This run uses the ASAP7 PDK with modified .lib files. The gates' delay, capacitance and power values were changed, so the results differ from those of the original ASAP7. The other PDK files (.lef, .gds, wire RC) are unchanged.

`config.mk`:
```
export PLATFORM = asap7
export DESIGN_NAME = serial_key_matrix
export DESIGN_NICKNAME = d
export VERILOG_FILES = /design/src/rtl/serial_key_matrix.sv
export SDC_FILE = /design/constraint.sdc
export NUM_CORES = 1
export LEC_CHECK = 0
export BC_NLDM_LIB_FILES = /design/modified/asap7sc7p5t_AO_RVT_FF_nldm_211120.lib /design/modified/asap7sc7p5t_INVBUF_RVT_FF_nldm_220122.lib /design/modified/asap7sc7p5t_OA_RVT_FF_nldm_211120.lib /design/modified/asap7sc7p5t_SIMPLE_RVT_FF_nldm_211120.lib /design/modified/asap7sc7p5t_SEQ_RVT_FF_nldm_220123.lib
export BUFFER_PORTS_ARGS = -buffer_cell BUFx3_ASAP7_75t_R
export CORE_ASPECT_RATIO = 0.7
export CORE_UTILIZATION = 40
export CORNER = BC
export DETAILED_ROUTE_END_ITERATION = 8
export GPL_ROUTABILITY_DRIVEN = 0
export SYNTH_ARGS = -nofsm -noshare
export SYNTH_HDL_FRONTEND = slang
export SYNTH_SLANG_ARGS = --single-unit
```
`constraint.sdc`:
```
# times in ps, capacitances in fF
create_clock -name clk -period 426 [get_ports clk]
set_input_delay 21.3 -clock clk [delete_from_list [all_inputs] [get_ports clk]]
set_output_delay 21.3 -clock clk [all_outputs]
set_load 2 [all_outputs]
```
`src/rtl/serial_key_matrix.sv`:
```
// serial_key_matrix
//   Turns ASCII bytes from the serial keyboard UART into timed key presses on the
//   virtual Galaksija key matrix that the CPU scans. Incoming bytes go into a small
//   type-ahead FIFO. Each byte is translated to a matrix index and an optional SHIFT.
//   The key is held for HOLD_CYCLES. All keys are then released for GAP_CYCLES
//   before the next byte is taken.
//
// Ports
//   clk        system clock (CPU clock domain)
//   resetn     asynchronous active-low reset
//   rx_data    byte from uart_rx
//   rx_valid   1-cycle strobe, rx_data valid
//   flush      1-cycle strobe, discards FIFO/FSM state and clears overflow
//   rd         CPU read of the keyboard region
//   key_addr   key index being read
//   key_out    registered read data: 8'hFE pressed, 8'hFF released
//   busy       a press/gap is in progress or bytes are waiting
//   overflow   sticky: a byte was dropped because the FIFO was full
module serial_key_matrix #(
  parameter int NUM_KEYS    = 64,
  parameter int ADDR_W      = 6,
  parameter int DEPTH_LOG2  = 4,
  parameter int HOLD_CYCLES = 1000000,
  parameter int GAP_CYCLES  = 500000,
  parameter int CNT_W       = 24,
  parameter int SHIFT_KEY   = 53
) (
  input  logic              clk,
  input  logic              resetn,
  input  logic [7:0]        rx_data,
  input  logic              rx_valid,
  input  logic              flush,
  input  logic              rd,
  input  logic [ADDR_W-1:0] key_addr,
  output logic [7:0]        key_out,
  output logic              busy,
  output logic              overflow
);

  localparam int DEPTH    = 2 ** DEPTH_LOG2;
  localparam int NUM_ADDR = 2 ** ADDR_W;

  typedef enum logic [1:0] {ST_IDLE, ST_PRESS, ST_GAP} state_t;

  state_t              state_reg, state_next;
  logic [CNT_W-1:0]    timer_reg, timer_next;
  logic [ADDR_W-1:0]   key_reg, key_next;
  logic                shift_reg, shift_next;

  logic [7:0]            fifo_mem [DEPTH];
  logic [DEPTH_LOG2-1:0] wr_ptr_reg, rd_ptr_reg;
  logic [DEPTH_LOG2:0]   count_reg;
  logic                  overflow_reg;
  logic [7:0]            key_out_reg;

  logic       fifo_empty, fifo_full, push, pop;
  logic [8:0] xlate;  // {mapped, shift, index[6:0]}

  // ASCII -> {mapped, shift, matrix index}. Unmapped bytes return all zeros.
  function automatic logic [8:0] translate(input logic [7:0] c);
    logic [8:0] r;
    r = '0;
    case (c) inside
      [8'h41:8'h5A]: r = {2'b10, c[6:0] - 7'd64};  // 'A'-'Z' -> 1..26
      [8'h61:8'h7A]: r = {2'b10, c[6:0] - 7'd96};  // 'a'-'z' -> 1..26
      [8'h30:8'h39]: r = {2'b10, c[6:0] - 7'd16};  // '0'-'9' -> 32..41
      8'h0D, 8'h0A:  r = {2'b10, 7'd48};           // CR / LF
      8'h08, 8'h7F:  r = {2'b10, 7'd29};           // BS / DEL
      8'h1B:         r = {2'b10, 7'd49};           // ESC
      8'h20:         r = {2'b10, 7'd31};           // space
      // symbols that need SHIFT on the Galaksija keyboard
      8'h5F:         r = {2'b11, 7'd32};           // _
      8'h21:         r = {2'b11, 7'd33};           // !
      8'h22:         r = {2'b11, 7'd34};           // "
      8'h23:         r = {2'b11, 7'd35};           // #
      8'h24:         r = {2'b11, 7'd36};           // $
      8'h25:         r = {2'b11, 7'd37};           // %
      8'h26:         r = {2'b11, 7'd38};           // &
      8'h5C:         r = {2'b11, 7'd39};           // backslash
      8'h28:         r = {2'b11, 7'd40};           // (
      8'h29:         r = {2'b11, 7'd41};           // )
      8'h2B:         r = {2'b11, 7'd42};           // +
      8'h2A:         r = {2'b11, 7'd43};           // *
      8'h3C:         r = {2'b11, 7'd44};           // <
      8'h2D:         r = {2'b11, 7'd45};           // -
      8'h3E:         r = {2'b11, 7'd46};           // >
      8'h3F:         r = {2'b11, 7'd47};           // ?
      // unshifted symbols sharing those keys
      8'h3B:         r = {2'b10, 7'd42};           // ;
      8'h3A:         r = {2'b10, 7'd43};           // :
      8'h2C:         r = {2'b10, 7'd44};           // ,
      8'h3D:         r = {2'b10, 7'd45};           // =
      8'h2E:         r = {2'b10, 7'd46};           // .
      8'h2F:         r = {2'b10, 7'd47};           // /
      default:       r = '0;
    endcase
    return r;
  endfunction

  assign fifo_empty = (count_reg == '0);
  assign fifo_full  = (count_reg == (DEPTH_LOG2 + 1)'(DEPTH));

  // The FIFO read is asynchronous. This lets IDLE pop and translate a byte in
  // the same cycle, so a discarded byte costs exactly one cycle.
  assign pop  = (state_reg == ST_IDLE) && !fifo_empty && !flush;
  // When the FIFO is full, a pop in the same cycle frees a slot for the incoming byte.
  assign push = rx_valid && !flush && (!fifo_full || pop);

  assign xlate = translate(fifo_mem[rd_ptr_reg]);

  always_ff @(posedge clk) begin
    if (push) begin
      fifo_mem[wr_ptr_reg] <= rx_data;
    end
  end

  always_ff @(posedge clk or negedge resetn) begin
    if (!resetn) begin
      wr_ptr_reg   <= '0;
      rd_ptr_reg   <= '0;
      count_reg    <= '0;
      overflow_reg <= 1'b0;
    end else if (flush) begin
      wr_ptr_reg   <= '0;
      rd_ptr_reg   <= '0;
      count_reg    <= '0;
      overflow_reg <= 1'b0;
    end else begin
      if (push) wr_ptr_reg <= wr_ptr_reg + 1'b1;
      if (pop)  rd_ptr_reg <= rd_ptr_reg + 1'b1;
      case ({push, pop})
        2'b10:   count_reg <= count_reg + 1'b1;
        2'b01:   count_reg <= count_reg - 1'b1;
        default: count_reg <= count_reg;
      endcase
      if (rx_valid && !push) overflow_reg <= 1'b1;
    end
  end

  // FSM state register
  always_ff @(posedge clk or negedge resetn) begin
    if (!resetn) begin
      state_reg <= ST_IDLE;
      timer_reg <= '0;
      key_reg   <= '0;
      shift_reg <= 1'b0;
    end else begin
      state_reg <= state_next;
      timer_reg <= timer_next;
      key_reg   <= key_next;
      shift_reg <= shift_next;
    end
  end

  // FSM next-state logic
  always_comb begin
    state_next = state_reg;
    timer_next = timer_reg;
    key_next   = key_reg;
    shift_next = shift_reg;
    if (flush) begin
      // Release immediately. No gap is inserted after a flushed press.
      state_next = ST_IDLE;
      timer_next = '0;
    end else begin
      case (state_reg)
        ST_IDLE: begin
          if (pop && xlate[8] && (int'(xlate[6:0]) < NUM_KEYS)) begin
            key_next   = ADDR_W'(xlate[6:0]);
            shift_next = xlate[7];
            timer_next = CNT_W'(HOLD_CYCLES - 1);
            state_next = ST_PRESS;
          end
        end
        ST_PRESS: begin
          if (timer_reg == '0) begin
            timer_next = CNT_W'(GAP_CYCLES - 1);
            state_next = ST_GAP;
          end else begin
            timer_next = timer_reg - 1'b1;
          end
        end
        ST_GAP: begin
          if (timer_reg == '0) begin
            state_next = ST_IDLE;
          end else begin
            timer_next = timer_reg - 1'b1;
          end
        end
        default: state_next = ST_IDLE;
      endcase
    end
  end

  // One decode per matrix address. SHIFT is added on top of the latched key for
  // shifted symbols.
  logic [NUM_ADDR-1:0] pressed_vec;
  for (genvar gi = 0; gi < NUM_ADDR; gi++) begin : g_key
    assign pressed_vec[gi] = (state_reg == ST_PRESS) &&
                             ((key_reg == ADDR_W'(gi)) || (shift_reg && (gi == SHIFT_KEY)));
  end

  always_ff @(posedge clk or negedge resetn) begin
    if (!resetn) begin
      key_out_reg <= 8'hFF;
    end else if (rd) begin
      key_out_reg <= pressed_vec[key_addr] ? 8'hFE : 8'hFF;
    end
  end

  assign key_out  = key_out_reg;
  assign busy     = (state_reg != ST_IDLE) || !fifo_empty;
  assign overflow = overflow_reg;

endmodule
```
`asap7_excerpts/config.mk`:
```
# Some lines of asap7/config.mk
# The design's config.mk overrides what is set with ?=.
export DONT_USE_CELLS          = *x1p*_ASAP7* *xp*_ASAP7*
export DONT_USE_CELLS          += SDF* ICG*
export IO_PLACER_H             ?= M4
export IO_PLACER_V             ?= M5
export PLACE_DENSITY ?= 0.60
export MIN_ROUTING_LAYER       ?= M2
export MIN_CLK_ROUTING_LAYER   ?= M4
export MAX_ROUTING_LAYER       ?= M7
```
`asap7_excerpts/tech.lef`:
```
# Some lines of asap7/lef/asap7_tech_1x_201209.lef
LAYER M1
  TYPE ROUTING ;
  DIRECTION VERTICAL ;
  PITCH 0.036 ;
  WIDTH 0.018 ;
END M1
LAYER M2
  TYPE ROUTING ;
  DIRECTION HORIZONTAL ;
  WIDTH 0.018 ;
  PITCH 0.045 0.036 ;
END M2
LAYER M3
  TYPE ROUTING ;
  DIRECTION VERTICAL ;
  PITCH 0.036 ;
  WIDTH 0.018 ;
END M3
LAYER M4
  TYPE ROUTING ;
  DIRECTION HORIZONTAL ;
  PITCH 0.048 ;
  WIDTH 0.024 ;
END M4
LAYER M5
  TYPE ROUTING ;
  DIRECTION VERTICAL ;
  PITCH 0.048 ;
  WIDTH 0.024 ;
END M5
LAYER M6
  TYPE ROUTING ;
  DIRECTION HORIZONTAL ;
  PITCH 0.064 ;
  WIDTH 0.032 ;
END M6
LAYER M7
  TYPE ROUTING ;
  DIRECTION VERTICAL ;
  PITCH 0.064 ;
  WIDTH 0.032 ;
  TYPE ROUTING ;
  DIRECTION VERTICAL ;
END M7
# Some lines of asap7/lef/asap7sc7p5t_28_R_1x_220121a.lef
SITE asap7sc7p5t
  CLASS CORE ;
  SIZE 0.054 BY 0.270 ;
END asap7sc7p5t
```
`asap7_excerpts/setRC.tcl`:
```
# Some lines of asap7/setRC.tcl
# kohm/um and fF/um, for estimates until the routed wires are extracted.
set_layer_rc -layer M2 -resistance 4.62311E-02 -capacitance 1.84542E-01
set_layer_rc -layer M3 -resistance 3.63251E-02 -capacitance 1.53955E-01
set_layer_rc -layer M4 -resistance 2.03083E-02 -capacitance 1.89434E-01
set_layer_rc -layer M5 -resistance 1.93005E-02 -capacitance 1.71593E-01
set_layer_rc -layer M6 -resistance 1.18619E-02 -capacitance 1.76146E-01
set_layer_rc -layer M7 -resistance 1.25311E-02 -capacitance 1.47030E-01
set_wire_rc -signal -resistance 3.23151E-02 -capacitance 1.73323E-01
set_wire_rc -clock -resistance 5.13971E-02 -capacitance 1.44549E-01
```
`asap7_excerpts/modified/cells.lib`:
```
/* modified .lib: these are not the original PDK's values */
/* An excerpt, not the whole library; the values are the modified ones that the flow read. Cells:
   for some kinds of gate, the type with the most total area after synthesis of the first run. Some
   cells of the worst setup path after layout of the first run are included. Delay tables are given
   for some arcs of that path, cut to the rows and columns near its slews and loads. The other
   tables are samples, cut to their first index points. Units and nominal conditions, the same in
   each file, are given once. Other cells, attributes and tables are omitted. */
/* /design/modified/asap7sc7p5t_AO_RVT_FF_nldm_211120.lib (modified) */
library (asap7sc7p5t_AO_RVT_FF_nldm_211120) {
  delay_model : table_lookup;
  capacitive_load_unit (1,ff);
  leakage_power_unit : "1pW";
  time_unit : "1ps";
  voltage_unit : "1V";
  input_threshold_pct_fall : 50;
  input_threshold_pct_rise : 50;
  nom_voltage : 0.77;
  output_threshold_pct_fall : 50;
  output_threshold_pct_rise : 50;
  slew_lower_threshold_pct_fall : 10;
  slew_lower_threshold_pct_rise : 10;
  slew_upper_threshold_pct_fall : 90;
  slew_upper_threshold_pct_rise : 90;
  lu_table_template (delay_template_7x7_x1) {
    variable_1 : input_net_transition;
    variable_2 : total_output_net_capacitance;
  }
  cell (AO21x1_ASAP7_75t_R) {
    area : 0.08748;
    leakage_power () {
      value : 50.0292;
    }
    pin (Y) {
      direction : output;
      function : "(A1 * A2) + (B)";
      max_capacitance : 46.08;
    }
    pin (A1) {
      direction : input;
      capacitance : 0.613808;
    }
    pin (A2) {
      direction : input;
      capacitance : 0.627831;
    }
    pin (B) {
      direction : input;
      capacitance : 0.628118;
    }
  }
  cell (AOI21x1_ASAP7_75t_R) {
    area : 0.11664;
    pin (Y) {
      direction : output;
      function : "(!A1 * !B) + (!A2 * !B)";
      max_capacitance : 23.04;
      timing () {
        related_pin : "A1";
        timing_sense : negative_unate;
        timing_type : combinational;
        cell_fall (delay_template_7x7_x1) {
          index_1 ("10, 20, 40");
          index_2 ("5.76, 11.52, 23.04");
          values ( \
            "16.9068, 27.6772, 49.1853", \
            "19.7566, 30.5314, 52.1081", \
            "25.1747, 36.4119, 58.0265" \
          );
        }
      }
    }
    pin (A1) {
      direction : input;
      capacitance : 1.22739;
    }
    pin (A2) {
      direction : input;
      capacitance : 1.07887;
    }
    pin (B) {
      direction : input;
      capacitance : 1.2292;
    }
  }
}
/* /design/modified/asap7sc7p5t_INVBUF_RVT_FF_nldm_220122.lib (modified) */
library (asap7sc7p5t_INVBUF_RVT_FF_nldm_211120) {
  lu_table_template (delay_template_7x7_x1) {
    variable_1 : input_net_transition;
    variable_2 : total_output_net_capacitance;
  }
  cell (BUFx2_ASAP7_75t_R) {
    area : 0.0729;
    leakage_power () {
      value : 47.8382;
    }
    pin (Y) {
      direction : output;
      function : "A";
      max_capacitance : 92.16;
    }
    pin (A) {
      direction : input;
      capacitance : 0.744384;
    }
  }
  cell (BUFx3_ASAP7_75t_R) {
    area : 0.08748;
    pin (Y) {
      direction : output;
      function : "A";
      max_capacitance : 92.16;
      timing () {
        related_pin : "A";
        timing_sense : positive_unate;
        timing_type : combinational;
        cell_fall (delay_template_7x7_x1) {
          index_1 ("10, 20, 40");
          index_2 ("23.04, 46.08, 92.16");
          values ( \
            "17.2799, 26.9486, 46.2234", \
            "18.9491, 28.6076, 47.8902", \
            "21.6332, 31.2967, 50.5584" \
          );
        }
      }
    }
    pin (A) {
      direction : input;
      capacitance : 0.894632;
    }
  }
  cell (INVx1_ASAP7_75t_R) {
    area : 0.04374;
    leakage_power () {
      value : 29.6807;
    }
    pin (Y) {
      direction : output;
      function : "!A";
      max_capacitance : 46.08;
      timing () {
        related_pin : "A";
        timing_sense : negative_unate;
        timing_type : combinational;
        cell_rise (delay_template_7x7_x1) {
          index_1 ("5, 10, 20");
          index_2 ("0.72, 1.44, 2.88");
          values ( \
            "3.96401, 5.47127, 8.42272", \
            "5.09206, 6.75476, 9.69291", \
            "6.68848, 8.89704, 12.3772" \
          );
        }
      }
    }
    pin (A) {
      direction : input;
      capacitance : 0.717902;
    }
  }
}
/* /design/modified/asap7sc7p5t_OA_RVT_FF_nldm_211120.lib (modified) */
library (asap7sc7p5t_OA_RVT_FF_nldm_211120) {
  lu_table_template (delay_template_7x7_x1) {
    variable_1 : input_net_transition;
    variable_2 : total_output_net_capacitance;
  }
  power_lut_template (power_template_7x7_x1) {
    variable_1 : input_transition_time;
    variable_2 : total_output_net_capacitance;
  }
  cell (OA21x2_ASAP7_75t_R) {
    area : 0.10206;
    leakage_power () {
      value : 84.059;
    }
    pin (Y) {
      direction : output;
      function : "(A1 * B) + (A2 * B)";
      max_capacitance : 92.16;
      timing () {
        related_pin : "A1";
        timing_sense : positive_unate;
        timing_type : combinational;
        cell_rise (delay_template_7x7_x1) {
          index_1 ("5, 10");
          index_2 ("1.44, 2.88");
          values ( \
            "9.78366, 11.3666", \
            "10.6979, 12.2812" \
          );
        }
      }
      internal_power () {
        related_pin : "B";
        when : "(!A1 * A2)";
        rise_power (power_template_7x7_x1) {
          index_1 ("5, 10");
          index_2 ("1.44, 2.88");
          values ( \
            "0.276375, 0.289165", \
            "0.268865, 0.280806" \
          );
        }
      }
    }
    pin (A1) {
      direction : input;
      capacitance : 0.859516;
    }
    pin (A2) {
      direction : input;
      capacitance : 0.901401;
    }
    pin (B) {
      direction : input;
      capacitance : 0.884486;
    }
  }
}
/* /design/modified/asap7sc7p5t_SIMPLE_RVT_FF_nldm_211120.lib (modified) */
library (asap7sc7p5t_SIMPLE_RVT_FF_nldm_250407) {
  lu_table_template (delay_template_7x7) {
    variable_1 : input_net_transition;
    variable_2 : total_output_net_capacitance;
  }
  power_lut_template (power_template_7x7) {
    variable_1 : input_transition_time;
    variable_2 : total_output_net_capacitance;
  }
  cell (AND2x2_ASAP7_75t_R) {
    area : 0.08748;
    cell_leakage_power : 55.7476;
    leakage_power () {
      value : 55.7476;
    }
    pin (Y) {
      direction : output;
      function : "(A * B)";
      max_capacitance : 92.16;
      timing () {
        related_pin : "B";
        timing_sense : positive_unate;
        timing_type : combinational;
        cell_fall (delay_template_7x7) {
          index_1 ("80, 160");
          index_2 ("1.44, 2.88, 5.76");
          values ( \
            "29.1648, 31.6156, 35.5927", \
            "38.5294, 41.286, 45.5078" \
          );
        }
      }
    }
    pin (A) {
      direction : input;
      capacitance : 0.644701;
    }
    pin (B) {
      direction : input;
      capacitance : 0.657793;
    }
  }
  cell (FAx1_ASAP7_75t_R) {
    area : 0.20412;
    cell_leakage_power : 75.6236;
    leakage_power () {
      value : 75.6236;
    }
    pin (CON) {
      direction : output;
      function : "(!A * !B) + (!A * !CI) + (!B * !CI)";
      max_capacitance : 46.08;
      timing () {
        related_pin : "A";
        timing_sense : negative_unate;
        timing_type : combinational;
        cell_rise (delay_template_7x7) {
          index_1 ("5, 10, 20");
          index_2 ("0.72, 1.44");
          values ( \
            "12.3606, 15.6869", \
            "13.5524, 16.8898", \
            "15.7325, 19.0698" \
          );
        }
      }
    }
    pin (SN) {
      direction : output;
      function : "(A * B * !CI) + (A * !B * CI) + (!A * B * CI) + (!A * !B * !CI)";
      max_capacitance : 46.08;
    }
    pin (A) {
      direction : input;
      capacitance : 2.24761;
    }
    pin (B) {
      direction : input;
      capacitance : 2.46618;
    }
    pin (CI) {
      direction : input;
      capacitance : 1.81642;
    }
  }
  cell (NAND2x1_ASAP7_75t_R) {
    area : 0.08748;
    cell_leakage_power : 54.7671;
    leakage_power () {
      value : 54.7671;
    }
    pin (Y) {
      direction : output;
      function : "(!A) + (!B)";
      max_capacitance : 46.08;
      timing () {
        related_pin : "A";
        timing_sense : negative_unate;
        timing_type : combinational;
        cell_rise (delay_template_7x7) {
          index_1 ("5, 10, 20");
          index_2 ("0.72, 1.44");
          values ( \
            "5.73866, 7.22033", \
            "6.95155, 8.44207", \
            "9.09778, 10.8713" \
          );
        }
      }
      internal_power () {
        related_pin : "B";
        rise_power (power_template_7x7) {
          index_1 ("5, 10");
          index_2 ("0.72, 1.44");
          values ( \
            "0.31079, 0.339794", \
            "0.283459, 0.308623" \
          );
        }
      }
    }
    pin (A) {
      direction : input;
      capacitance : 1.17609;
    }
    pin (B) {
      direction : input;
      capacitance : 1.1778;
    }
  }
  cell (NOR2x1_ASAP7_75t_R) {
    area : 0.08748;
    cell_leakage_power : 21.1015;
    leakage_power () {
      value : 21.1015;
    }
    pin (Y) {
      direction : output;
      function : "(!A * !B)";
      max_capacitance : 46.08;
      timing () {
        related_pin : "B";
        timing_sense : negative_unate;
        timing_type : combinational;
        cell_rise (delay_template_7x7) {
          index_1 ("20, 40");
          index_2 ("0.72, 1.44, 2.88, 5.76");
          values ( \
            "7.65975, 9.9981, 13.7495, 20.0439", \
            "9.64942, 12.6889, 17.5872, 25.2757" \
          );
        }
      }
    }
    pin (A) {
      direction : input;
      capacitance : 1.07855;
    }
    pin (B) {
      direction : input;
      capacitance : 1.09315;
    }
  }
  cell (OR2x2_ASAP7_75t_R) {
    area : 0.08748;
    pin (Y) {
      direction : output;
      function : "(A) + (B)";
      max_capacitance : 92.16;
      timing () {
        related_pin : "B";
        timing_sense : positive_unate;
        timing_type : combinational;
        cell_fall (delay_template_7x7) {
          index_1 ("40, 80, 160");
          index_2 ("5.76, 11.52, 23.04, 46.08");
          values ( \
            "25.3329, 31.1274, 41.9196, 63.1305", \
            "30.543, 36.3755, 47.2997, 68.5387", \
            "37.8924, 43.8323, 54.675, 76.0063" \
          );
        }
      }
    }
    pin (A) {
      direction : input;
      capacitance : 0.551154;
    }
    pin (B) {
      direction : input;
      capacitance : 0.54916;
    }
  }
  cell (OR3x1_ASAP7_75t_R) {
    area : 0.08748;
    cell_leakage_power : 40.7718;
    leakage_power () {
      value : 40.7718;
    }
    pin (Y) {
      direction : output;
      function : "(A) + (B) + (C)";
      max_capacitance : 46.08;
    }
    pin (A) {
      direction : input;
      capacitance : 0.627547;
    }
    pin (B) {
      direction : input;
      capacitance : 0.58866;
    }
    pin (C) {
      direction : input;
      capacitance : 0.620417;
    }
  }
  cell (TIEHIx1_ASAP7_75t_R) {
    area : 0.04374;
    cell_leakage_power : 0.588095;
    leakage_power () {
      value : 0.588095;
    }
    pin (H) {
      direction : output;
      function : "1";
    }
  }
  cell (XNOR2x2_ASAP7_75t_R) {
    area : 0.16038;
    cell_leakage_power : 135.841;
    leakage_power () {
      value : 135.841;
    }
    pin (Y) {
      direction : output;
      function : "(A * B) + (!A * !B)";
      max_capacitance : 92.16;
      timing () {
        related_pin : "A";
        timing_sense : non_unate;
        timing_type : combinational;
        cell_rise (delay_template_7x7) {
          index_1 ("5, 10, 20");
          index_2 ("1.44, 2.88, 5.76");
          values ( \
            "10.9897, 12.1914, 14.349", \
            "11.6021, 12.8067, 14.962", \
            "12.6738, 13.8769, 16.0378" \
          );
        }
      }
    }
    pin (A) {
      direction : input;
      capacitance : 1.16882;
    }
    pin (B) {
      direction : input;
      capacitance : 1.09549;
    }
  }
}
/* /design/modified/asap7sc7p5t_SEQ_RVT_FF_nldm_220123.lib (modified) */
library (asap7sc7p5t_SEQ_RVT_FF_nldm_220123) {
  lu_table_template (delay_template_7x7) {
    variable_1 : input_net_transition;
    variable_2 : total_output_net_capacitance;
  }
  power_lut_template (passive_power_template_7x1) {
    variable_1 : input_transition_time;
  }
  cell (DFFASRHQNx1_ASAP7_75t_R) {
    area : 0.37908;
    pin (QN) {
      direction : output;
      function : "IQN";
      max_capacitance : 46.08;
      timing () {
        related_pin : "CLK";
        timing_sense : non_unate;
        timing_type : rising_edge;
        cell_fall (delay_template_7x7) {
          index_1 ("5, 10, 20");
          index_2 ("1.44, 2.88, 5.76");
          values ( \
            "26.2865, 30.3918, 36.6534", \
            "27.2856, 31.3914, 37.6512", \
            "29.103, 33.2144, 39.4745" \
          );
        }
      }
    }
    pin (CLK) {
      direction : input;
      capacitance : 0.664161;
    }
    pin (D) {
      direction : input;
      capacitance : 0.822926;
    }
    pin (RESETN) {
      direction : input;
      capacitance : 1.05984;
    }
    pin (SETN) {
      direction : input;
      capacitance : 1.53709;
    }
    ff (IQN,IQNN) {
      clear : "!SETN";
      clocked_on : "CLK";
      next_state : "!D";
      preset : "!RESETN";
    }
  }
  cell (DFFHQNx1_ASAP7_75t_R) {
    area : 0.2916;
    leakage_power () {
      value : 97.9537;
    }
    pin (QN) {
      direction : output;
      function : "IQN";
      max_capacitance : 46.08;
    }
    pin (CLK) {
      direction : input;
      capacitance : 0.689053;
      internal_power () {
        when : "(!D * !QN)";
        fall_power (passive_power_template_7x1) {
          index_1 ("5, 10, 20");
          values ( \
            "0.693441, 0.687844, 0.682862" \
          );
        }
      }
    }
    pin (D) {
      direction : input;
      capacitance : 0.820182;
    }
    ff (IQN,IQNN) {
      clocked_on : "CLK";
      next_state : "!D";
    }
  }
}
```
Results with the modified .lib:
# --- Yosys cells after proc, flatten, opt, wreduce, memory -nomap -nowiden ---
# Memories as Yosys holds them, arrays and structs flattened.
# Index checks and enable logic that the tools add are counted.
totals:
  reg_bits: 55
  ram_bits: 128
  out_inout_bits: 10
  word_cells: 275
  memories: 1
memory_table:
  columns: ["memory", "words", "width", "rd", "rd_ports_with_merged_regs", "wr", "line", "rtl"]
  rows:
  - ["fifo_mem", 16, 8, 1, 0, 1, "50", "logic [7:0] fifo_mem [DEPTH];"]
op_classes:
  n_addsub: 8
  order_cmp: 8
  eq_ne: 100
  n_mux: 52
  n_bitwise: 1
  n_reduce_logical: 96
ops:
  columns: ["cell", "count"]
  rows:
  - ["$mux 9", 29]
  - ["$eq 6x6->1 const B", 32]
  - ["$eq 8x6->1 const B", 21]
  - ["$eq 6x5->1 const B", 16]
  - ["$mux 24", 4]
  - ["$logic_and 1x1->1", 74]
  - ["$pmux 24 s3", 1]
  - ["$eq 6x4->1 const B", 8]
  - ["$eq 6x3->1 const B", 4]
  - ["$eq 8x4->1 const B", 3]
  - ["$eq 8x7->1 const B", 3]
  - ["$logic_not 24->1", 1]
  - ["$sub 24x1->24 const B", 1]
  - ["$ge 8x7->1 const B", 2]
  - ["$le 8x7->1 const B", 2]
  - ["$mux 4", 4]
  - ["$sub 7x7->7 const B", 2]
  - ["$eq 6x2->1 const B", 2]
  - ["$pmux 5 s2", 1]
  - ["$ne 3x3->1 const B", 3]
  - ["$reduce_and 3->1", 3]
  - ["$add 4x1->4 const B", 2]
  - ["$eq 8x5->1 const B", 1]
  - ["$ge 8x6->1 const B", 1]
  - ["26 further kinds", 45]

# --- Logic depth before layout (Yosys ltp) ---
# Gate-level depths: netlist of the first run.
# An unclocked memory read counts as a cell.
logic_depth:
  depth_word: 36
  mapped_depth: 16

# --- Worst setup path before layout of the first run ---
# No wires, ideal clock.
synth_timing:
  kind: "flip-flop to flip-flop"
  from: "reg timer_reg[0]"
  to: "reg timer_reg[13]"
  setup_time_ps: 3.4
  arrival_ps: 282.6
  t_required_ps: 422.6
  slack_ps: 140.0
  path_stages_with_launch: 13
  path_buffers: 1
  period_less_slack_ps: 286.0
  cell_sequence: "DFFASRHQNx1 -> AND5x2 -> AND5x2 -> AND3x2 -> AND3x2 -> AND4x2 -> AND4x1 -> OA21x2 -> AO21x2 -> AOI21x1 -> BUFx6f -> AO32x1 -> AO21x2"
synth_via:
  elab_chain_len: 4
  elab_cells_between_ends: 8
synth_rtl:
  columns: ["element", "line", "rtl"]
  rows:
  - ["start, declared", "46", "logic [CNT_W-1:0] timer_reg, timer_next;"]
  - ["start signal, assigned", "149", "timer_reg <= timer_next;"]
  - ["$sub 24x1->24 / $logic_not 24->1 (equally long branches)", null, null]
  - ["$mux 24, on equally long branches", "184, 176", null]
  - ["$pmux 24 s3", "166", "case (state_reg)"]
  - ["$mux 24", "161", "if (flush) begin"]
# Parallel ways exist; a longest one is shown, timed or not. The select of a mux whose other input is x is not followed.
# A chain may end at the register's enable or synchronous reset.

# --- Worst setup path after layout of the first run ---
layout_timing:
  from: "reg rd_ptr_reg[0]"
  to: "reg timer_reg[20]"
layout_via:
  elab_chain_len: 35
  elab_cells_between_ends: 77
layout_rtl:
  columns: ["element", "line", "rtl"]
  rows:
  - ["start, declared", "51", "logic [DEPTH_LOG2-1:0] wr_ptr_reg, rd_ptr_reg;"]
  - ["start signal, assigned", "130", "if (pop) rd_ptr_reg <= rd_ptr_reg + 1'b1;"]
  - ["$mem_v2 16x8 *", null, null]
  - ["$eq 8x6->1", "109", "assign xlate = translate(fifo_mem[rd_ptr_reg]);"]
  - ["$mux 9 (28 in a row)", "63", "case (c) inside"]
  - ["$mux 9 *", "63", null]
  - ["$lt 7x7->1 / $logic_and 1x1->1 (equally long branches)", "168", "if (pop && xlate[8] && (int'(xlate[6:0]) < NUM_KEYS)) begin"]
  - ["$logic_and 1x1->1 *", "168", null]
  - ["$ne 3x2->1 (no source line) *", null, null]
  - ["$reduce_and 3->1 (no source line) *", null, null]
# Mark *: on every way between the ends. The rest lies on a longest branch, timed or not.

# --- The excerpt's cells in the synthesized netlist of the first run ---
synth_cell_usage:
  columns: ["cell_type", "count", "total_area_um2"]
  rows:
  - ["DFFHQNx1", 128, 37.325]
  - ["DFFASRHQNx1", 48, 18.196]
  - ["OA21x2", 169, 17.248]
  - ["NAND2x1", 178, 15.571]
  - ["AO21x1", 97, 8.486]
  - ["BUFx2", 70, 5.103]
  - ["AND2x2", 50, 4.374]
  - ["INVx1", 94, 4.112]
  - ["OR3x1", 24, 2.100]
  - ["AOI21x1", 17, 1.983]
  - ["OR2x2", 16, 1.400]
  - ["NOR2x1", 15, 1.312]
  - ["XNOR2x2", 7, 1.123]
  - ["FAx1", 2, 0.408]
  - ["BUFx3", 3, 0.262]
  - ["TIEHIx1", 1, 0.044]
  - ["other types (28)", 191, 22.993]
  - ["total", 1110, 142.038]

# --- Cell delays on the worst setup path of the routed design of the first run ---
# Extracted parasitics: loads include the wires, and delays are computed at the effective capacitance, not at the whole load.
layout_launch:
  kind: "flip-flop to flip-flop"
  launch_clk_at_ps: 36.1
layout_path_arcs:
  columns: ["cell_type", "pins", "edges", "wire_delay_in_ps", "in_slew_ps", "load_fF", "arc_delay_ps"]
  rows:
  - ["DFFASRHQNx1", "CLK->QN", "rise->fall", 0.0, 6.6, 3.95, 32.8]
  - ["BUFx3", "A->Y", "fall->fall", 0.5, 22.0, 55.01, 14.4]
  - ["AND2x2", "B->Y", "fall->fall", 44.8, 144.2, 0.75, 35.4]
  - ["AO21x1", "B->Y", "fall->fall", 0.1, 9.4, 1.18, 16.3]
  - ["AO22x1", "B1->Y", "fall->fall", 0.2, 9.2, 1.23, 19.4]
  - ["OR3x1", "B->Y", "fall->fall", 0.2, 10.3, 5.43, 26.3]
  - ["AO22x1", "B1->Y", "fall->fall", 0.4, 26.3, 2.50, 27.5]
  - ["AO221x1", "B1->Y", "fall->fall", 0.3, 16.3, 2.23, 25.0]
  - ["AO32x1", "A3->Y", "fall->fall", 0.3, 15.8, 5.10, 34.1]
  - ["NOR2x1", "B->Y", "fall->rise", 0.6, 29.1, 2.01, 12.8]
  - ["AOI21x1", "A1->Y", "rise->fall", 0.2, 17.1, 14.15, 32.9]
  - ["OR2x2", "B->Y", "fall->fall", 3.0, 67.6, 12.40, 34.6]
  - ["AOI22x1", "B2->Y", "fall->rise", 2.4, 31.0, 0.88, 13.0]
layout_capture:
  arrival_ps: 413.6
  t_required_ps: 450.7
  slack_ps: 37.0

Results with the modified .lib:
==> results.py, run 1 <==
metrics = {
    "timing": {
        "setup_viol": 0,
        "period_share_pct": 91.31,
        "finalHoldViolations": 0,
        "rsz0062_at_grt": "false",
        "min_period_ps": 389.0,
        "fmax_ghz": 2.571,
        "fin_skew_ps": 6.956,
        "setup_slack_ps": 37.01,
        "slew_viol_final": 0,
        "finalSetupTns_ps": 0,
        "tightest_slew_ps": 150.9,
        "slew-limit-headroom_pct": 52.83,
    },
    "clock_network": {
        "cts_sinks": 176,
        "path_clk_slew_ps": 9,
        "cts-root-buf": "BUFx8",
        "postCtsSetupRepairBufs": 0,
        "tritoncts": "built",
        "cts_buffer_depth": 2,
        "cts_made_buffers": 17,
        "htree_levels": 4,
        "cts_resized": 0,
        "clock_latency_ps": 37,
    },
    "finish": {
        "diodes": 0,
        "syn_to_final_growth_pct": 7.504,
        "fin_util_pct": 43.41,
        "finalNetCount": 1173,
        "drive_gt1_share_pct": 31.70,
        "largest_register_ff_count": 128,
    },
    "placement": {
        "portBuffers": 21,
        "dpl.hpwl_mm": 2.138,
        "dpl_worst_slack_ps": 61.35,
    },
    "detailed_routing": {
        "route.final.wire_length_mm": 3.091,
        "first_pass_iters": 4,
        "via_per_inst": 7.929,
        "drc": 0,
        "vias": 10150,
        "drt_iter0_markers": 249,
        "wl_per_cell_um": 2.415,
        "antenna_left": 0,
    },
    "global_routing": {
        "grtUsageTotal_pct": 8.517,
        "grt_pass1_wl_mm": 4.716,
        "grt_pass1_vias": 8536,
        "grt_max_degree": 51,
        "grt_overflow": 0,
    },
    "logic_synthesis": {
        "yosysUniqueCellTypes": 44,
        "yosys-top-cells-area": "DFFHQNx1 (26%), DFFASRHQNx1 (13%), OA21x2 (12%)",
        "synthCells": 1110,
        "synth_common_cells": "NAND2x1 (178), OA21x2 (169), DFFHQNx1 (128)",
        "synth-seq-cells": 176,
        "synth_most_common_cell": "NAND2x1",
        "yosysWarnings": 1,
        "synth-main-ff-cell": "DFFHQNx1",
        "synth_top_area_cell": "DFFHQNx1",
        "seq_area_frac_synth_pct": 39.09,
        "syn-cell-area_um2": 142.0,
        "synth_top_area_share_pct": 26.28,
        "avgSynthCellArea_um2": 0.1280,
        "async_reset_ff_share_pct": 27.27,
    },
    "setup_path": {
        "cp_common_cell": "AO22x1",
        "r2r-end": "timer_reg[20]",
        "slowest_stage": "AND2x2",
        "slowest_delay_ps": 35,
        "worstSetupStartpointType": "register",
        "r2r-start": "rd_ptr_reg[0]",
        "crit_required_ps": 451,
        "crit_path_end_kind": "register",
        "critPathMaxFanout": 50,
        "ff2ff_path_depth": 12,
        "r2r_slack_ps": 37,
        "cp_data_arrival_time_ps": 414,
        "critPathKind": "register to register",
        "crit_path_cell_trace": "BUFx3, AND2x2, AO21x1, AO22x1, OR3x1, AO22x1, AO221x1, AO32x1, NOR2x1, AOI21x1, OR2x2, AOI22x1",
    },
    "worst_hold_path": {
        "holdPathEnd": "fifo_mem[14][7]",
        "hold_path_depth": 3,
        "hold_path_class": "input pin to register",
        "hold_start": "rx_data[7]",
    },
    "floorplan": {
        "io_pins": 29,
        "dieArea_um2": 435.6,
        "die_x_um": 24.52,
        "initial_core_util_pct": 40.38,
        "rows": 58,
        "dieHeight_um": 17.77,
        "core-area_um2": 351.8,
    },
    "power": {
        "leakage_uw": 0.06362,
        "vdd_ir_drop_max_mv": 5.974,
        "power.total_uw": 3061,
        "powerDensity_nw_per_um2": 20050,
    },
    "run": {
        "max_cap_viol_count": 0,
    },
    "run_status": {
        "outcome": "complete, no violations",
    },
}
[placed cells by master, fill, tap and decap left out, drive strengths merged, types with 17 or more instances in the layout]
cell / count
NAND2: 178
OA21: 169
DFFHQN: 128
INV: 105
AO21: 101
BUF: 62
TIEHI: 55
AND2: 50
DFFASRHQN: 48
OA211: 35
AND3: 35
OR3: 24
OAI21: 19
AOI21: 17
AND4: 17
[stage by stage]
step	std cells	hold WS (ps)	area, um^2
global placement	1235	25.16	144.8
CTS	1280	0.5398	152.7
finish	1280	1.829	152.7
global route	1280	1.312	152.7
detailed placement	1235	25.44	144.8
floorplan	1164	4.536	144.4
[report_power, final]
group          leakage, uW  total, uW  internal, uW  switching, uW
clock              0.00370        755           414            341
sequential          0.0148        835           722            112
combinational       0.0451       1470           735            737
total               0.0636       3060          1870           1190
[routing by layer]
metal	wire, um	vias to the layer above	track usage [%]	part of all wire [%]
M1	-	3841	-	-
M2	1485	5770	24.15	48
M4	281	48	2.392	9.1
M6	0	0	0	0
M3	1276	490	13.90	41
M7	0	-	0	0
M5	47	0	1.697	1.5
[how the worst max path moves through the flow]
stage | startpoint | end | depth (start not counted)
finish | rd_ptr_reg[0] | timer_reg[20] | 12
detailed placement | rd_ptr_reg[2] | timer_reg[17] | 12
floorplan | timer_reg[0] | timer_reg[13] | 12
global placement | rd_ptr_reg[2] | timer_reg[17] | 12
CTS | rd_ptr_reg[2] | timer_reg[17] | 12
global route | rd_ptr_reg[2] | timer_reg[21] | 11
[cell type report]
| cell class | instances | area, um^2 |
|---|---|---|
| Fill cell | 1740 | 199.1 |
| Multi-Input combinational cell | 764 | 76.73 |
| Sequential cell | 176 | 55.52 |
| Clock buffer | 18 | 5.424 |
| Inverter | 94 | 4.112 |
| Timing Repair Buffer | 44 | 3.645 |
| Tap cell | 116 | 3.383 |
| Tie cell | 55 | 2.406 |
| Clock inverter | 13 | 1.473 |
[worst max-delay path: cells and delay by family (launching register included)]
kind / cells / cell delay (ps)
buffers and inverters: 1 / 14
and+or+nand+nor: 4 / 109
AOI/OAI and AO/OA: 7 / 168
DFF: 1 / 33
[timing repair]
item | CTS | global route
setup endpoints to repair | 0 | 0
hold buffers | 14 | 0
endpoints found under the hold margin | 54 | 0
[cells by family (layout without fill, tap and decap cells)]
group	after synthesis	after routing	share of synthesized area [%]
simple gates	365	365	23.63
buf+inv	169	169	6.857
xor+xnor	9	9	1.016
fa+ha+maj	3	3	0.3798
compound gates	387	387	29.00
flops	176	176	39.09
other cells	1	55	0.03079
(Power assumes the default switching activity.)
==> run 2: changes to the inputs <==
Settings changed: CORE_MARGIN set to 1, CORE_UTILIZATION 40 to 35, REMOVE_ABC_BUFFERS set to 1.
Results with the modified .lib:
==> run 2 against run 1 <==
Utilization is 5.0 points lower. Fmax is 3.9% lower. Power is 2.0% higher. First-iteration DRC count is 6.4% higher. Global-route usage is 1.0 points lower. Clock-buffer cell count is 1 lower. Sequential share of layout area is 0.39 points lower. Final area is 1.1% higher. Critical path type unchanged. Largest cell class unchanged.
==> results.py, run 2 (synthesis results as in run 1) <==
metrics = {
    "finish": {
        "final_common_cell": "NAND2x1",
        "syn_to_final_growth_pct": 8.674,
        "drive_gt1_share_pct": 31.76,
        "largest_register_ff_count": 128,
        "layout_common_cells": "NAND2x1 (178), OA21x2 (169), DFFHQNx1 (128)",
        "fin_util_pct": 38.37,
        "diodes": 0,
        "finalNetCount": 1170,
    },
    "detailed_routing": {
        "routed-wl-m4_um": 222,
        "wl_m3_mm": 1.300,
        "first_pass_iters": 4,
        "wl_m2_mm": 1.470,
        "vias": 10040,
        "route.final.wire_length_mm": 3.053,
        "antenna_left": 0,
        "via_per_inst": 7.807,
        "wl_per_cell_um": 2.374,
        "drc": 0,
        "drt_iter0_markers": 265,
    },
    "run_status": {
        "outcome": "complete, no violations",
    },
    "power": {
        "vdd_ir_drop_max_mv": 8.416,
        "power.total_uw": 3122,
        "p_sw_uw": 1240,
        "combPwrFrac_pct": 47.3,
        "leakage_uw": 0.06426,
        "powerDensity_nw_per_um2": 20220,
        "switching_share_pct": 39.72,
        "clkPwrFrac_pct": 26.1,
        "power.internal_uw": 1882,
        "seqPwrFrac_pct": 26.6,
    },
    "setup_path": {
        "timing.critical_path.buf_inv": 2,
        "cp_data_arrival_time_ps": 427,
        "slowest_delay_ps": 45,
        "path_depth": 12,
        "crit_required_ps": 449,
        "r2r_slack_ps": 21,
        "worstSetupStartpointType": "register",
        "critPathKind": "register to register",
        "r2r-end": "key_reg[4]",
        "crit_path_end_kind": "register",
        "r2r-start": "rd_ptr_reg[0]",
        "ff2ff_path_depth": 12,
        "cp-startpoint": "rd_ptr_reg[0]",
        "critPathMaxFanout": 86,
        "slowest_stage": "AO21x1",
        "crit_family": "simple AND/OR/NAND/NOR gates",
        "endpoint": "key_reg[4]",
        "crit_path_cell_trace": "BUFx6f, AND2x2, AO21x1, AO22x1, OR3x1, NAND2x1, OR5x1, AND4x1, AND3x1, AO21x1, INVx1, AOI21x1",
        "cp_common_cell": "AO21x1",
    },
    "timing": {
        "tightest_slew_ps": 217.6,
        "finalHoldViolations": 0,
        "slew-limit-headroom_pct": 32.00,
        "rsz0062_at_grt": "false",
        "slew_viol_final": 0,
        "min_period_ps": 404.6,
        "fin_skew_ps": 8.241,
        "period_share_pct": 94.98,
        "setup_viol": 0,
        "fmax_ghz": 2.472,
    },
    "clock_network": {
        "cts_resized": 0,
        "cts_sinks": 176,
        "clock_latency_ps": 40,
        "cts_made_buffers": 17,
        "path_clk_slew_ps": 9,
        "postCtsSetupRepairBufs": 0,
        "cts-root-buf": "BUFx8",
        "tritoncts": "built",
        "cts_buffer_depth": 2,
        "htree_levels": 4,
    },
    "worst_hold_path": {
        "hold_path_class": "input pin to register",
        "hold_path_depth": 2,
    },
    "global_routing": {
        "grt_max_degree": 87,
        "grtUsageTotal_pct": 7.498,
        "grt_pass1_vias": 8581,
        "grt_pass1_wl_mm": 4.704,
        "grt_overflow": 0,
    },
    "placement": {
        "portBuffers": 21,
        "dpl.hpwl_mm": 2.057,
    },
    "floorplan": {
        "die_x_um": 26.08,
        "rows": 62,
        "core-area_um2": 402.3,
        "dieArea_um2": 491.7,
        "dieHeight_um": 18.85,
        "initial_core_util_pct": 35.31,
        "io_pins": 29,
    },
    "run": {
        "max_cap_viol_count": 0,
    },
}
## run 2: stage by stage
| stage | hold slack (ps) | instance area, um^2 | setup TNS (ps) | setup slack (ps) | cells |
|---|---|---|---|---|---|
| 2_1_floorplan | 4.536 | 138.8 | -3828 | -133.7 | 1089 |
| 3_3_place_gp | 25.44 | 144.9 | 0 | 74.84 | 1241 |
| 3_5_place_dp | 25.80 | 144.9 | 0 | 69.97 | 1241 |
| 4_1_cts | 0.3155 | 154.2 | 0 | 64.71 | 1284 |
| 5_1_grt | 0.2851 | 154.4 | 0 | 26.97 | 1286 |
| 6_report | 1.718 | 154.4 | 0 | 21.40 | 1286 |
## run 2: area by class of cell
| type | count | area, um^2 |
|---|---|---|
| Sequential cell | 176 | 55.52 |
| Inverter | 94 | 4.112 |
| Multi-Input combinational cell | 764 | 76.73 |
| Fill cell | 1916 | 247.9 |
| Clock inverter | 15 | 3.208 |
| Tie cell | 55 | 2.406 |
| Tap cell | 124 | 3.616 |
| Timing Repair Buffer | 41 | 3.455 |
| Clock buffer | 17 | 5.307 |
## run 2: worst min path at each step
stage,slack (ps),to,startpoint
3_3_place_gp,25,fifo_mem[11][3],fifo_mem[11][3]
3_5_place_dp,26,fifo_mem[11][3],fifo_mem[11][3]
2_1_floorplan,5,key_out[0],resetn
4_1_cts,0.3,fifo_mem[2][0],rx_data[0]
6_report,2,fifo_mem[2][3],rx_data[3]
5_1_grt,0.3,fifo_mem[4][3],rx_data[3]
## run 2: layer usage
| layer | up-vias | global-route usage [%] | part of all wire (%) |
|---|---|---|---|
| M1 | 3837 | - | - |
| M2 | 5678 | 20.97 | 48 |
| M3 | 474 | 12.56 | 43 |
| M4 | 51 | 1.667 | 7.3 |
| M5 | 0 | 1.818 | 2.0 |
| M6 | 0 | 0 | 0 |
| M7 | - | 0 | 0 |
## run 2: power groups by stage
stage          Combinational [uW]  Clock (uW)  Sequential (uW)
5_1_grt                      1530         841              835
3_3_place_gp                 1450           0              842
2_1_floorplan                1260           0              885
6_report                     1480         815              830
3_5_place_dp                 1460           0              841
4_1_cts                      1460         823              832
## run 2: repair_timing
item / CTS / global route
endpoints found under the setup margin: 0 / 0
hold buffers: 11 / 2
endpoints found under the hold margin: 42 / 2
